--- src/rtl/ctrl_pipe.sv ---
// Control-side ID/EX, EX/MEM, MEM/WB registers plus load-use hazard detect.
// Define CTRL_PIPE_STATS_EN to add the saturating stall_cnt_o counter.
module ctrl_pipe #(
    parameter int unsigned STALL_CNT_W = 16
) (
    input  logic                   clk_i,
    input  logic                   rst_i,
    input  logic [1:0]             wb_i,
    input  logic [1:0]             mem_i,
    input  logic [3:0]             ex_i,
    input  logic [4:0]             rs_i,
    input  logic [4:0]             rt_i,
    input  logic [4:0]             rd_i,
    input  logic                   flush_i,
    output logic                   hd_o,
    output logic                   pc_write_o,
    output logic                   ifid_write_o,
    output logic [3:0]             ex_ctrl_o,
    output logic [1:0]             ex_wb_o,
    output logic [1:0]             ex_mem_o,
    output logic [1:0]             mem_wb_o,
    output logic [1:0]             mem_ctrl_o,
    output logic [1:0]             wb_ctrl_o,
    output logic [4:0]             exmem_rd_o,
    output logic [4:0]             memwb_rd_o,
    output logic                   exmem_regwrite_o,
    output logic                   memwb_regwrite_o
`ifdef CTRL_PIPE_STATS_EN
    ,
    output logic [STALL_CNT_W-1:0] stall_cnt_o
`endif
);

    logic [1:0] idex_wb_q, idex_wb_d;
    logic [1:0] idex_mem_q, idex_mem_d;
    logic [3:0] idex_ex_q, idex_ex_d;
    logic [4:0] idex_rt_q, idex_rt_d;
    logic [4:0] idex_rd_q, idex_rd_d;
    logic [1:0] exmem_wb_q, exmem_wb_d;
    logic [1:0] exmem_mem_q, exmem_mem_d;
    logic [4:0] exmem_rd_q, exmem_rd_d;
    logic [1:0] memwb_wb_q, memwb_wb_d;
    logic [4:0] memwb_rd_q, memwb_rd_d;
    logic       hd;

    // A taken branch squashes the dependent instruction, so no stall is needed.
    assign hd = idex_mem_q[1] & ~flush_i & (idex_rt_q != 5'd0)
              & ((idex_rt_q == rs_i) | (idex_rt_q == rt_i));

    always_comb begin
        idex_wb_d  = wb_i;
        idex_mem_d = mem_i;
        idex_ex_d  = ex_i;
        idex_rt_d  = rt_i;
        idex_rd_d  = rd_i;
        if (flush_i || hd) begin
            idex_wb_d  = 2'd0;
            idex_mem_d = 2'd0;
            idex_ex_d  = 4'd0;
        end
        exmem_wb_d  = idex_wb_q;
        exmem_mem_d = idex_mem_q;
        exmem_rd_d  = idex_ex_q[3] ? idex_rd_q : idex_rt_q;
        memwb_wb_d  = exmem_wb_q;
        memwb_rd_d  = exmem_rd_q;
    end

    always_ff @(posedge clk_i) begin
        if (rst_i) begin
            idex_wb_q   <= 2'd0;
            idex_mem_q  <= 2'd0;
            idex_ex_q   <= 4'd0;
            idex_rt_q   <= 5'd0;
            idex_rd_q   <= 5'd0;
            exmem_wb_q  <= 2'd0;
            exmem_mem_q <= 2'd0;
            exmem_rd_q  <= 5'd0;
            memwb_wb_q  <= 2'd0;
            memwb_rd_q  <= 5'd0;
        end else begin
            idex_wb_q   <= idex_wb_d;
            idex_mem_q  <= idex_mem_d;
            idex_ex_q   <= idex_ex_d;
            idex_rt_q   <= idex_rt_d;
            idex_rd_q   <= idex_rd_d;
            exmem_wb_q  <= exmem_wb_d;
            exmem_mem_q <= exmem_mem_d;
            exmem_rd_q  <= exmem_rd_d;
            memwb_wb_q  <= memwb_wb_d;
            memwb_rd_q  <= memwb_rd_d;
        end
    end

    assign hd_o             = hd;
    assign pc_write_o       = ~hd;
    assign ifid_write_o     = ~hd;
    assign ex_ctrl_o        = idex_ex_q;
    assign ex_wb_o          = idex_wb_q;
    assign ex_mem_o         = idex_mem_q;
    assign mem_wb_o         = exmem_wb_q;
    assign mem_ctrl_o       = exmem_mem_q;
    assign wb_ctrl_o        = memwb_wb_q;
    assign exmem_rd_o       = exmem_rd_q;
    assign memwb_rd_o       = memwb_rd_q;
    assign exmem_regwrite_o = exmem_wb_q[1];
    assign memwb_regwrite_o = memwb_wb_q[1];

`ifdef CTRL_PIPE_STATS_EN
    logic [STALL_CNT_W-1:0] stall_cnt_q, stall_cnt_d;

    always_comb begin
        stall_cnt_d = stall_cnt_q;
        if (hd && !(&stall_cnt_q))
            stall_cnt_d = stall_cnt_q + {{(STALL_CNT_W-1){1'b0}}, 1'b1};
    end

    always_ff @(posedge clk_i) begin
        if (rst_i) stall_cnt_q <= '0;
        else       stall_cnt_q <= stall_cnt_d;
    end

    assign stall_cnt_o = stall_cnt_q;
`endif

endmodule

--- config.mk ---
export PLATFORM = asap7
export DESIGN_NAME = ctrl_pipe
export DESIGN_NICKNAME = d
export VERILOG_FILES = /design/src/rtl/ctrl_pipe.sv
export SDC_FILE = /design/constraint.sdc
export NUM_CORES = 1
export LEC_CHECK = 0
export BUFFER_PORTS_ARGS = -buffer_cell BUFx4_ASAP7_75t_R
export CAP_MARGIN = 20
export CORE_MARGIN = 1.5
export CORE_UTILIZATION = 51
export CORNER = BC
export CTS_BUF_LIST = BUFx8_ASAP7_75t_R
export CTS_CLUSTER_DIAMETER = 20
export DETAILED_ROUTE_END_ITERATION = 7
export PLACE_DENSITY = 0.83
export SLEW_MARGIN = 10
export SYNTH_ARGS = -nofsm -noshare
export SYNTH_HDL_FRONTEND = slang
export SYNTH_SLANG_ARGS = --single-unit
--- constraint.sdc ---
# times in ps, capacitances in fF
create_clock -name clk_i -period 220 [get_ports clk_i]
set_input_delay 0 -clock clk_i [delete_from_list [all_inputs] [get_ports clk_i]]
set_output_delay 0 -clock clk_i [all_outputs]
set_load 1 [all_outputs]
Yosys cells after proc, flatten, opt, wreduce, memory -nomap -nowiden
Index checks and enable logic that the tools add are counted.
{"block": "word_totals", "register_bits": 34, "latchBits": 0, "mem_bits_rw": 0, "rom_bits": 0, "input_bits": 26, "out_inout_bits": 29, "elab_cells": 22, "memories": 0}
{"block": "op_classes", "n_addsub": 0, "multipliers": 0, "n_div": 0, "n_lt_le_gt_ge": 0, "n_eq_ne": 2, "shifts": 0, "mux": 1, "bitwise": 6, "n_reduce_logical": 3}
{"operator": "$eq 5x5->1", "n": 2}
{"operator": "$mux 5", "n": 1}
{"operator": "$reduce_bool 5->1", "n": 1}
{"operator": "$and 1x1->1", "n": 3}
{"operator": "$not 1->1", "n": 2}
{"operator": "$reduce_or 2->1", "n": 1}
{"operator": "$logic_or 1x1->1", "n": 1}
{"operator": "$or 1x1->1", "n": 1}

Logic depth before layout (Yosys ltp)
Gate-level depths: netlist of run 1.
{"block": "depth", "depth_word": 6, "ltp_mapped": 5, "mapped_depth_nobuf": 4}

Worst setup path before layout of run 1
Ideal clock, no wire load.
{"block": "synth_path", "path_type": "reg2reg", "from": "register idex_rt_q[1]", "to": "register idex_ex_q[0] (netlist: ex_ctrl_o[0])", "setup_ps": 15.2, "arrival_ps": 140.6, "t_required_ps": 204.8, "path_slack_ps": 64.1, "stages_incl_launch_ff": 6, "path_buffers": 1, "synth_period_minus_slack_ps": 155.9, "cell_sequence": "DFFHQNx1 > AND5x1 > OR3x1 > AO21x1 > BUFx6f > AND3x2"}
{"block": "synth_between", "elab_chain_len": 5, "elab_cells_between_ends": 8, "classes_between": "2 x eq/ne; 3 x bitwise; 3 x reduce/logical"}
{"item": "start, declared", "line_no": "37", "source": "logic [4:0] idex_rt_q, idex_rt_d;"}
{"item": "start signal, assigned", "line_no": "84", "source": "idex_rt_q <= idex_rt_d;"}
{"item": "$eq 5x5->1 or $reduce_bool 5->1 (tied branches)", "line_no": "48, 47"}
{"item": "$or 1x1->1 or $and 1x1->1 (tied branches)", "line_no": "48, 47"}
{"item": "$and 1x1->1 *", "line_no": "48", "source": "& ((idex_rt_q == rs_i) | (idex_rt_q == rt_i));"}
{"item": "$logic_or 1x1->1 *", "line_no": "56", "source": "if (flush_i || hd) begin"}
{"item": "$reduce_or 2->1 (no source line) *"}
{"item": "end signal, assigned", "line_no": "83", "source": "idex_ex_q <= idex_ex_d;"}
{"item": "end, declared", "line_no": "36", "source": "logic [3:0] idex_ex_q, idex_ex_d;"}
Every way passes the cells marked *; elsewhere a longest branch is shown, timed or not.
A chain may end at the register's enable or synchronous reset.

Final worst setup path of run 1
{"block": "layout_path", "from": "register idex_rt_q[3]", "to": "output port hd_o"}
{"block": "layout_between", "elab_chain_len": 3, "elab_cells_between_ends": 6, "classes_between": "2 x eq/ne; 3 x bitwise; 1 x reduce/logical"}
{"item": "$eq 5x5->1 or $reduce_bool 5->1 (tied branches)", "line_no": "48, 47"}
{"item": "$or 1x1->1 or $and 1x1->1 (tied branches)", "line_no": "48, 47"}
{"item": "$and 1x1->1 *", "line_no": "48"}
{"item": "end, declared", "line_no": "15", "source": "output logic hd_o,"}
Marks and branches as above.

==> results of run 1 <==
-- layer usage --
layer,track usage (%),wire length [µm],vias up
M7,0,0,-
M6,0,0,0
M5,3.05,24,0
M4,3.90,40,30
M3,13.6,194,65
M2,9.13,111,635
M1,-,-,551
-- worst max-delay path, stage by stage (launching register included) --
cell	delay, ps
DFFHQNx1	49
XNOR2x2	29
OR5x1	30
AO21x1	34
INVx1	12
BUFx4	20
-- sequential cells by signal, summed over array words and instances (netlist names) --
| name | count |
|---|---|
| ex_wb_o | 2 |
| ex_mem_o | 2 |
| memwb_rd_o | 5 |
| mem_ctrl_o | 2 |
| idex_rd_q | 5 |
| ex_ctrl_o | 4 |
| idex_rt_q | 5 |
| mem_wb_o | 2 |
| wb_ctrl_o | 2 |
| exmem_rd_o | 5 |
-- cell families (layout without fill, tap and decap cells) --
family / count (synthesis) / in the layout / synth area share, %
simple gates: 39 / 39 / 20.3
buf+inv: 38 / 131 / 10.9
xor+xnor: 10 / 10 / 9.34
flops: 34 / 34 / 55.7
compound gates: 6 / 6 / 3.77
-- timing repair --
action,4_1_cts,5_1_grt
endpoints found under the hold margin,29,0
hold buffers,38,0
resized for setup,0,0
-- stage by stage --
| step | utilization (%) | setup slack [ps] | std cells | hold WS [ps] | instance area [µm²] |
|---|---|---|---|---|---|
| finish | 83.2 | 8.96 | 262 | 3.60 | 27.8 |
| global route | 83.2 | 3.56 | 262 | 3.25 | 27.8 |
| CTS | 83.2 | 10.7 | 262 | 3.55 | 27.8 |
| detailed placement | 71.8 | 49.6 | 216 | 17.8 | 24.0 |
| global placement | 71.8 | 53.5 | 216 | 17.8 | 24.0 |
| floorplan | - | 64.1 | 127 | -4.79 | 17.8 |
-- cells in the final DEF, fill, tap and decap left out, drive strengths merged --
cell | netlist | routed
AND3 | 8 | 8
NAND2 | 5 | 5
OR5 | 2 | 2
BUF | 7 | 97
NOR2 | 12 | 12
AND5 | 1 | 1
AO21 | 1 | 1
XNOR2 | 10 | 10
OA211 | 5 | 5
OR3 | 1 | 1
DFFHQN | 34 | 34
AND2 | 10 | 10
INV | 31 | 34
-- path summary, 6_finish.rpt --
| check | end | start | slack, ps |
|---|---|---|---|
| worst max-delay path | hd_o | idex_rt_q[3]$_SDFF_PP0_ | 9 |
| worst min-delay path | ex_ctrl_o[1]$_SDFF_PP0_ | ex_i[1] | 4 |
| worst min register to register | wb_ctrl_o[1]$_SDFF_PP0_ | mem_wb_o[1]$_SDFF_PP0_ | 36 |
| worst max register to register | ex_wb_o[1]$_SDFF_PP0_ | idex_rt_q[3]$_SDFF_PP0_ | 49 |
-- final cells by class --
class / instances / area, µm²
clock buffer: 5 / 0.875
fill: 134 / 5.61
timing repair buffer: 92 / 8.28
clock inverter: 3 / 0.160
tap: 42 / 1.22
multi-input combinational: 55 / 5.95
sequential: 34 / 9.91
inverter: 31 / 1.36
-- Yosys cell counts --
library cell	number
OA211x2	5
NAND2x1	5
AND5x1	1
AND2x2	10
AO21x1	1
BUFx6f	1
NOR2x1	12
OR3x1	1
AND3x2	8
INVx1	31
XNOR2x2	6
BUFx2	6
XNOR2x1	4
OR5x1	2
DFFHQNx1	34
-- power by group --
group	internal, mW	total [mW]	leakage (nW)	switching [mW]
Combinational	0.0545	0.0776	11.4	0.0230
Sequential	0.243	0.251	5.51	0.00815
Clock	0.107	0.187	0.843	0.0800
==> metrics.cfg, run 1 <==
[cells_and_area]
diodes=0
syn2layout_area_growth_pct=55.9
finalNetCount=245
drive_gt1_share_pct=57.7

[die]
die_w_um=8.91
die_h_um=8.91
ios=55
row_count=21
die_area_um2=79.4
core_um2=33.4
start_util_pct=53.3

[timing]
tightest_slew_ps=70.0
rsz0062_at_grt=no
period_needed_ps=211
hold_viol_final=0
worst_slew_margin_rel_pct=78.1
finalClockSkew_ps=2.42
fin_crit_sh_pct=95.9
finalSetupViolCount=0
fmax_mhz=4740
setup_tns_ps=0
final_max_slew_viol_count=0

[yosys]
synth_cell_type_count=15
yosysWarnings=1
synth-seq-cells=34
yosysTopAreaCell=DFFHQNx1
ys_seq_area_share_pct=55.7
synthCells=127
synthesis.nets=153
synth_top_area_share_pct=55.7
syn_area_um2=17.8
avgSynthCellArea_um2=0.140
synthTopCellsByArea=DFFHQNx1 56%, INVx1 7.6%, NOR2x1 5.9%, XNOR2x2 5.4%, AND2x2 4.9%

[drt]
firstDrtPassIters=2
via_per_inst=4.89
drt_iter0_drc=35
wl_per_cell_um=1.41
drc=0
totalWireLength_um=370
antenna_left=0
vias=1281

[flow_run]
maxCapViolations=0

[global_route]
grt_use_total_pct=6.06
grt_pass1_vias=1322
grt_pass1_wl_um=581
grt-ovfl-total=0
grt_max_degree=16

[clock_network]
cts_tree=done
root_buffer=BUFx8
clock_path_buffers=2
cts_made_buffers=5
clkTransAtPathRegs_ps=12
cts.sinks=34
post-cts-setup-buffers=0
h-tree-depth=2
clk_latency_ps=36

[worst_setup_path]
critPathRequiredTime_ps=220
r2r_cells=4
cp-start-kind=flip-flop
worstPathArrival_ps=211
criticalPathCategory=flip-flop to output pin
crit_fanout=11
cp-end-kind=output pin

[power_and_ir_drop]
p_leak_nw=17.8
max-vdd-ir-drop_mv=13.5
p_per_area_nw_per_um2=18600
power.total_uw=516

[status]
status=finished, final reports clean

[placement]
dp_hpwl_um=280
io_buffers=54
gp_congestion=0.486

[hold_path]
hold_depth=4
hold_path.class=input port to flip-flop

Note: power is estimated with default switching activity, not from simulation.
==> inputs of run 2 (changes only) <==
Settings changed: CORE_MARGIN 1.5 to default.
==> run 2 against run 1 <==
Effect of this change:
- clock skew shrank 0.93 ps
- clock-buffer cell count is 1 higher
- worst setup slack lost 2.7 ps
- via count grew 0.86%
- total power is 3.8% higher
- worst hold slack about the same
- die area shrank 21%
- critical endpoint unchanged
==> metrics.cfg, run 2 (same netlist as run 1, synthesis figures left out) <==
[global_route]
grt_pass1_vias=1373  ; was 1,322
grt-ovfl-total=0  ; unchanged
grt_pass1_wl_um=585  ; was 581 µm
grt_max_degree=16  ; unchanged
grt_use_total_pct=7.92  ; was 6.06%

[cells_and_area]
diodes=0  ; unchanged
stdcell_area_um2=27.9  ; was 27.8 µm²
final_common_cell=BUFx4  ; unchanged
syn2layout_area_growth_pct=56.6  ; was 55.9%
final_cell_mix=54 x BUFx4, 38 x BUFx2, 34 x DFFHQNx1  ; unchanged
finalNetCount=245  ; unchanged
drive_gt1_share_pct=58.2  ; was 57.7%

[clock_network]
clkTransAtPathRegs_ps=11  ; was 12 ps
cts_made_buffers=5  ; unchanged
h-tree-depth=2  ; unchanged
clk_latency_ps=35  ; was 36 ps
clock_path_buffers=2  ; unchanged
cts.repair.resized=0  ; unchanged
root_buffer=BUFx8  ; unchanged
cts_tree=done  ; unchanged
cts.sinks=34  ; unchanged

[timing]
final_max_slew_viol_count=0  ; unchanged
rsz0062_at_grt=no  ; unchanged
finalSetupViolCount=0  ; unchanged
tightest_slew_ps=67.6  ; was 70.0 ps
setup_tns_ps=0  ; unchanged
fin_crit_sh_pct=97.2  ; was 95.9%
period_needed_ps=214  ; was 211 ps
fmax_mhz=4680  ; was 4740 MHz
finalClockSkew_ps=1.49  ; was 2.42 ps
worst_slew_margin_rel_pct=78.9  ; was 78.1%
hold_viol_final=0  ; unchanged

[worst_setup_path]
r2r_cells=4  ; unchanged
cp-end-kind=output pin  ; unchanged
criticalPathCategory=flip-flop to output pin  ; unchanged
reg2reg_slack_ps=49  ; about the same
crit_fanout=11  ; unchanged
critPathRequiredTime_ps=220  ; about the same
slowest_delay_ps=49  ; about the same
cp-start-kind=flip-flop  ; unchanged
worst-path-buf-inv=2  ; unchanged
worstPathArrival_ps=214  ; was 211 ps
worstPathCellList=XNOR2x2 -> OR5x1 -> AO21x1 -> INVx1 -> BUFx4  ; unchanged
crit_path_top_delay_cell=DFFHQNx1  ; unchanged
crit_family=flip-flops  ; unchanged
r2r-end=ex_wb_o[1]$_SDFF_PP0_  ; unchanged
r2r-start=idex_rt_q[3]$_SDFF_PP0_  ; unchanged

[drt]
totalWireLength_um=364  ; was 370 µm
firstDrtPassIters=2  ; unchanged
vias=1292  ; was 1,281
antenna_left=0  ; unchanged
drt_iter0_drc=29  ; was 35
wl_per_cell_um=1.39  ; was 1.41 µm
via_per_inst=4.93  ; was 4.89
drc=0  ; unchanged

[hold_path]
hold_depth=4  ; unchanged
hold-path-endpoint=ex_ctrl_o[0]$_SDFF_PP0_  ; was ex_ctrl_o[1]$_SDFF_PP0_
min_from=ex_i[0]  ; was ex_i[1]
hold_path.class=input port to flip-flop  ; unchanged

[die]
die_h_um=7.91  ; was 8.91 µm
die_area_um2=62.5  ; was 79.4 µm²
core_um2=33.1  ; was 33.4 µm²
die_w_um=7.91  ; was 8.91 µm
ios=55  ; unchanged
start_util_pct=53.8  ; was 53.3%
row_count=21  ; unchanged

[power_and_ir_drop]
p_per_area_nw_per_um2=19200  ; was 18,600 nW/µm²
power.share.clock_pct=38.4  ; was 36.3%
p_int_uw=423  ; was 405 µW
p_leak_nw=17.9  ; was 17.8 nW
power_switching_uw=112  ; was 111 µW
pwr-share-seq_pct=46.9  ; was 48.7%
p_sw_share_pct=21.0  ; was 21.5%
power.share.combinational_pct=14.6  ; was 15.0%
max-vdd-ir-drop_mv=15.5  ; was 13.5 mV

[status]
status=finished, final reports clean  ; unchanged

[placement]
gp_congestion=0.481  ; was 0.486
placed_cell_area_um2=24.0  ; unchanged
dp_hpwl_um=255  ; was 280 µm
io_buffers=54  ; unchanged

[flow_run]
maxCapViolations=0  ; unchanged

run 2: cell types whose count changed in the layout (fill, tap and decap cells not counted), sizes merged:
cell | previous run | this run
BUF | 97 | 98
INV | 34 | 33
run 2: metal layers:
layer	track usage (%)	wire length, µm	vias up
M2	11.3	98	635
M3	17.5	183	77
M7	0	0	-
M1	-	-	551
M4	6.34	55	29
M6	0	0	0
M5	3.71	26	0
run 2: worst register-to-register path, stage delays in order (launching register included):
cell and delay [ps]:
DFFHQNx1 49, XNOR2x2 30, OR5x1 32, AO21x1 34, AND3x2 22
run 2: repair_timing:
item | CTS | global route
hold endpoints to repair | 29 | 0
setup buffers | 0 | 0
hold buffers | 38 | 0
run 2: power groups by stage:
stage                     Clock (mW)  Sequential, mW  Combinational [mW]
after floorplan                    0           0.256              0.0326
after global placement             0           0.257              0.0619
after detailed placement           0           0.258              0.0628
after CTS                      0.207           0.251              0.0776
after global routing           0.213           0.252              0.0811
final                          0.206           0.251              0.0782
run 2: worst max path at each step:
stage                            start                 endpoint  slack [ps]  cells after the start
2_1_floorplan  idex_rt_q[1]$_SDFF_PP0_  ex_ctrl_o[0]$_SDFF_PP0_          64                      5
3_3_place_gp   idex_rt_q[1]$_SDFF_PP0_  ex_ctrl_o[1]$_SDFF_PP0_          54                      4
3_5_place_dp   idex_rt_q[3]$_SDFF_PP0_                     hd_o          50                      5
4_1_cts        idex_rt_q[3]$_SDFF_PP0_                     hd_o           9                      5
5_1_grt        idex_rt_q[3]$_SDFF_PP0_                     hd_o         0.3                      5
6_report       idex_rt_q[3]$_SDFF_PP0_                     hd_o           6                      5
run 2: layout make-up:
cell class              instances  area (µm²)
clock buffers                   6        1.05
clock inverters                 2       0.102
fillers                       129        5.19
inverters                      31        1.36
multi-input cells              55        5.95
flip-flops and latches         34        9.91
well taps                      42        1.22
repair buffers                 92        8.28
run 2: through the flow:
stage | hold slack, ps | setup slack (ps) | utilization (%) | total power [mW] | instances
2_1_floorplan | -4.79 | 64.1 | - | 0.289 | 127
3_3_place_gp | 17.8 | 54.3 | 72.4 | 0.319 | 216
3_5_place_dp | 17.9 | 50.3 | 72.4 | 0.320 | 216
4_1_cts | 3.39 | 9.14 | 84.3 | 0.536 | 262
5_1_grt | 2.72 | 0.330 | 84.3 | 0.546 | 262
6_report | 3.63 | 6.23 | 84.3 | 0.536 | 262
==> inputs of run 3 (changes only) <==
Settings changed: ABC_AREA from default to 1, PLACE_DENSITY 0.83 to 0.82.
==> run 3 against run 2 <==
Effect of this change:
- cell count rose by 5.0%
- register-to-register slack improved by 5 ps
- clock-buffer cell count up 2
- worst hold slack got worse by 2.6 ps
- largest power group unchanged
- largest cell class unchanged
- critical path depth rose by 1
==> metrics.cfg, run 3 <==
[timing]
worst_slew_margin_rel_pct=75.5  ; was 78.9%
final_max_slew_viol_count=0  ; unchanged
finalClockSkew_ps=1.41  ; was 1.49 ps
hold_viol_final=0  ; unchanged
rsz0062_at_grt=no  ; unchanged
fin_crit_sh_pct=83.8  ; was 97.2%
fmax_mhz=5420  ; was 4680 MHz
whs_ps=0.998  ; was 3.63 ps
setup_tns_ps=0  ; unchanged
tightest_slew_ps=78.4  ; was 67.6 ps
finalSetupViolCount=0  ; unchanged
period_needed_ps=184  ; was 214 ps

[die]
die_w_um=8.14  ; was 7.91 µm
die_area_um2=66.2  ; was 62.5 µm²
start_util_pct=53.0  ; was 53.8%
row_count=22  ; was 21
die_h_um=8.14  ; was 7.91 µm
ios=55  ; unchanged
core_um2=36.2  ; was 33.1 µm²

[cells_and_area]
syn2layout_area_growth_pct=53.4  ; was 56.6%
diodes=0  ; unchanged
final_common_cell=BUFx4  ; unchanged
multi_input_area_um2=6.98  ; was 5.95 µm²
finalNetCount=256  ; was 245
final_cell_mix=54 x BUFx4, 38 x BUFx2, 35 x INVx1  ; was 54 x BUFx4, 38 x BUFx2, 34 x DFFHQNx1
fillers=146  ; was 129
drive_gt1_share_pct=52.4  ; was 58.2%
regArea_um2=9.91  ; unchanged
fin_cells=275  ; was 262

[placement]
placed_cells=229  ; was 216
dp_hpwl_um=253  ; was 255 µm
io_buffers=54  ; unchanged
gp_congestion=0.476  ; was 0.481

[drt]
drc=0  ; unchanged
route.m3.wl_um=178  ; was 183 µm
antenna_left=0  ; unchanged
totalWireLength_um=353  ; was 364 µm
wl_per_cell_um=1.28  ; was 1.39 µm
firstDrtPassIters=2  ; unchanged
m4_length_um=34  ; was 55 µm
wl_m2_um=103  ; was 98 µm
vias=1331  ; was 1,292
drt_iter0_drc=7  ; was 29
via_per_inst=4.84  ; was 4.93

[yosys]
yosysWarnings=1  ; unchanged
synthCells=138  ; was 127
synth_cell_type_count=16  ; was 15
async_reset_ff_share_pct=0  ; unchanged
avgSynthCellArea_um2=0.139  ; was 0.140 µm²
post-synth-top-count-cell=INVx1  ; was DFFHQNx1
synthTopCellsByArea=DFFHQNx1 52%, INVx1 8.0%, NOR2x1 6.8%, NOR3x1 6.7%, XNOR2x2 5.8%  ; was DFFHQNx1 56%, INVx1 7.6%, NOR2x1 5.9%, XNOR2x2 5.4%, AND2x2 4.9%
synth_top_area_share_pct=51.6  ; was 55.7%
syn_area_um2=19.2  ; was 17.8 µm²
synth_top_flop_cell=DFFHQNx1  ; unchanged
synthesis.nets=164  ; was 153
synth-seq-cells=34  ; unchanged
ys_seq_area_share_pct=51.6  ; was 55.7%
synth_common_cells=35 x INVx1, 34 x DFFHQNx1, 15 x NOR2x1  ; was 34 x DFFHQNx1, 31 x INVx1, 12 x NOR2x1
yosysTopAreaCell=DFFHQNx1  ; unchanged

[worst_setup_path]
r2r_cells=6  ; was 4
criticalPathCategory=flip-flop to output pin  ; unchanged
cp-end-kind=output pin  ; unchanged
cp-start-kind=flip-flop  ; unchanged
critPathRequiredTime_ps=220  ; about the same
r2r-start=idex_rt_q[4]$_SDFF_PP0_  ; was idex_rt_q[3]$_SDFF_PP0_
reg2reg_slack_ps=54  ; was 49 ps
crit_fanout=4  ; was 11
r2r-end=ex_ctrl_o[0]$_SDFF_PP0_  ; was ex_wb_o[1]$_SDFF_PP0_
worstPathArrival_ps=184  ; was 214 ps

[hold_path]
min_from=rst_i  ; was ex_i[0]
hold_path.class=input port to flip-flop  ; unchanged
hold-path-endpoint=exmem_rd_o[1]$_SDFF_PP0_  ; was ex_ctrl_o[0]$_SDFF_PP0_
hold_depth=4  ; unchanged

[global_route]
grt_use_total_pct=7.44  ; was 7.92%
grt_max_degree=12  ; was 16
grt_pass1_wl_um=595  ; was 585 µm
grt_pass1_vias=1398  ; was 1,373
grt-ovfl-total=0  ; unchanged

[power_and_ir_drop]
p_leak_nw=18.2  ; was 17.9 nW
p_per_area_nw_per_um2=19600  ; was 19,200 nW/µm²
max-vdd-ir-drop_mv=7.44  ; was 15.5 mV

[status]
status=finished, final reports clean  ; unchanged

[clock_network]
clk_latency_ps=35  ; about the same
clock_path_buffers=2  ; unchanged
cts.repair.resized=0  ; unchanged
cts_tree=done  ; unchanged
cts_made_buffers=5  ; unchanged
h-tree-depth=2  ; unchanged
cts.sinks=34  ; unchanged
clkTransAtPathRegs_ps=11  ; about the same
root_buffer=BUFx8  ; unchanged

[flow_run]
maxCapViolations=0  ; unchanged

[run 3: critical path, cell delays in order (launching register included)]
cell      delay [ps]
DFFHQNx1          49
XNOR2x2           31
NOR2x1            11
NAND3x1            9
AOI21x1           17
INVx1             11
BUFx4             20
[run 3: worst max path at each step]
stage                                         end  cells after the start  slack (ps)                     from
final                                ifid_write_o                      6          36  idex_rt_q[2]$_SDFF_PP0_
after floorplan                        pc_write_o                      7          71  idex_rt_q[4]$_SDFF_PP0_
after detailed placement  ex_ctrl_o[2]$_SDFF_PP0_                      6          55  idex_rt_q[2]$_SDFF_PP0_
after global placement    ex_ctrl_o[0]$_SDFF_PP0_                      6          58  idex_rt_q[2]$_SDFF_PP0_
after global routing                   pc_write_o                      6          28  idex_rt_q[2]$_SDFF_PP0_
after CTS                            ifid_write_o                      6          35  idex_rt_q[2]$_SDFF_PP0_
[run 3: area by class of cell]
cell class                 instances  share of cell area (%)
tap                               44                    4.35
multi-input combinational         61                    23.7
sequential                        34                    33.6
clock buffer                       8                    4.75
inverter                          35                    5.19
timing repair buffer              93                    28.4
[run 3: kinds of logic (layout without fill, tap and decap cells)]
| logic type | count (synthesis) | count (layout) | share of synthesized area, % |
|---|---|---|---|
| compound gates | 12 | 12 | 6.37 |
| xor+xnor | 10 | 10 | 8.42 |
| buf+inv | 43 | 136 | 12.1 |
| flops | 34 | 34 | 51.6 |
| simple gates | 39 | 39 | 21.5 |
[run 3: metal layers]
| metal | vias up | global-route usage [%] | share of wire (%) |
|---|---|---|---|
| M1 | 576 | - | - |
| M5 | 0 | 5.39 | 10 |
| M3 | 81 | 16.0 | 50 |
| M7 | - | 0 | 0 |
| M6 | 0 | 0 | 0 |
| M2 | 636 | 11.6 | 29 |
| M4 | 38 | 3.59 | 9.6 |
[run 3: what timing repair did]
| action | CTS | global route |
|---|---|---|
| setup endpoints to repair | 0 | 0 |
| hold buffers | 38 | 0 |
| setup buffers | 0 | 0 |
| hold endpoints to repair | 34 | 0 |
[run 3: stage by stage]
stage | total power [mW] | cell area [µm²] | setup slack, ps | utilization [%]
5_1_grt | 0.592 | 29.5 | 27.9 | 81.3
4_1_cts | 0.580 | 29.5 | 35.3 | 81.3
3_5_place_dp | 0.328 | 25.3 | 55.2 | 69.8
2_1_floorplan | 0.298 | 19.2 | 70.7 | -
6_report | 0.579 | 29.5 | 35.6 | 81.3
3_3_place_gp | 0.327 | 25.3 | 58.2 | 69.8
[run 3: power breakdown]
part,total [mW],internal (mW),leakage (nW),switching (mW)
Clock,0.242,0.163,1.22,0.0790
Combinational,0.0858,0.0561,11.5,0.0297
Sequential,0.251,0.243,5.51,0.00751
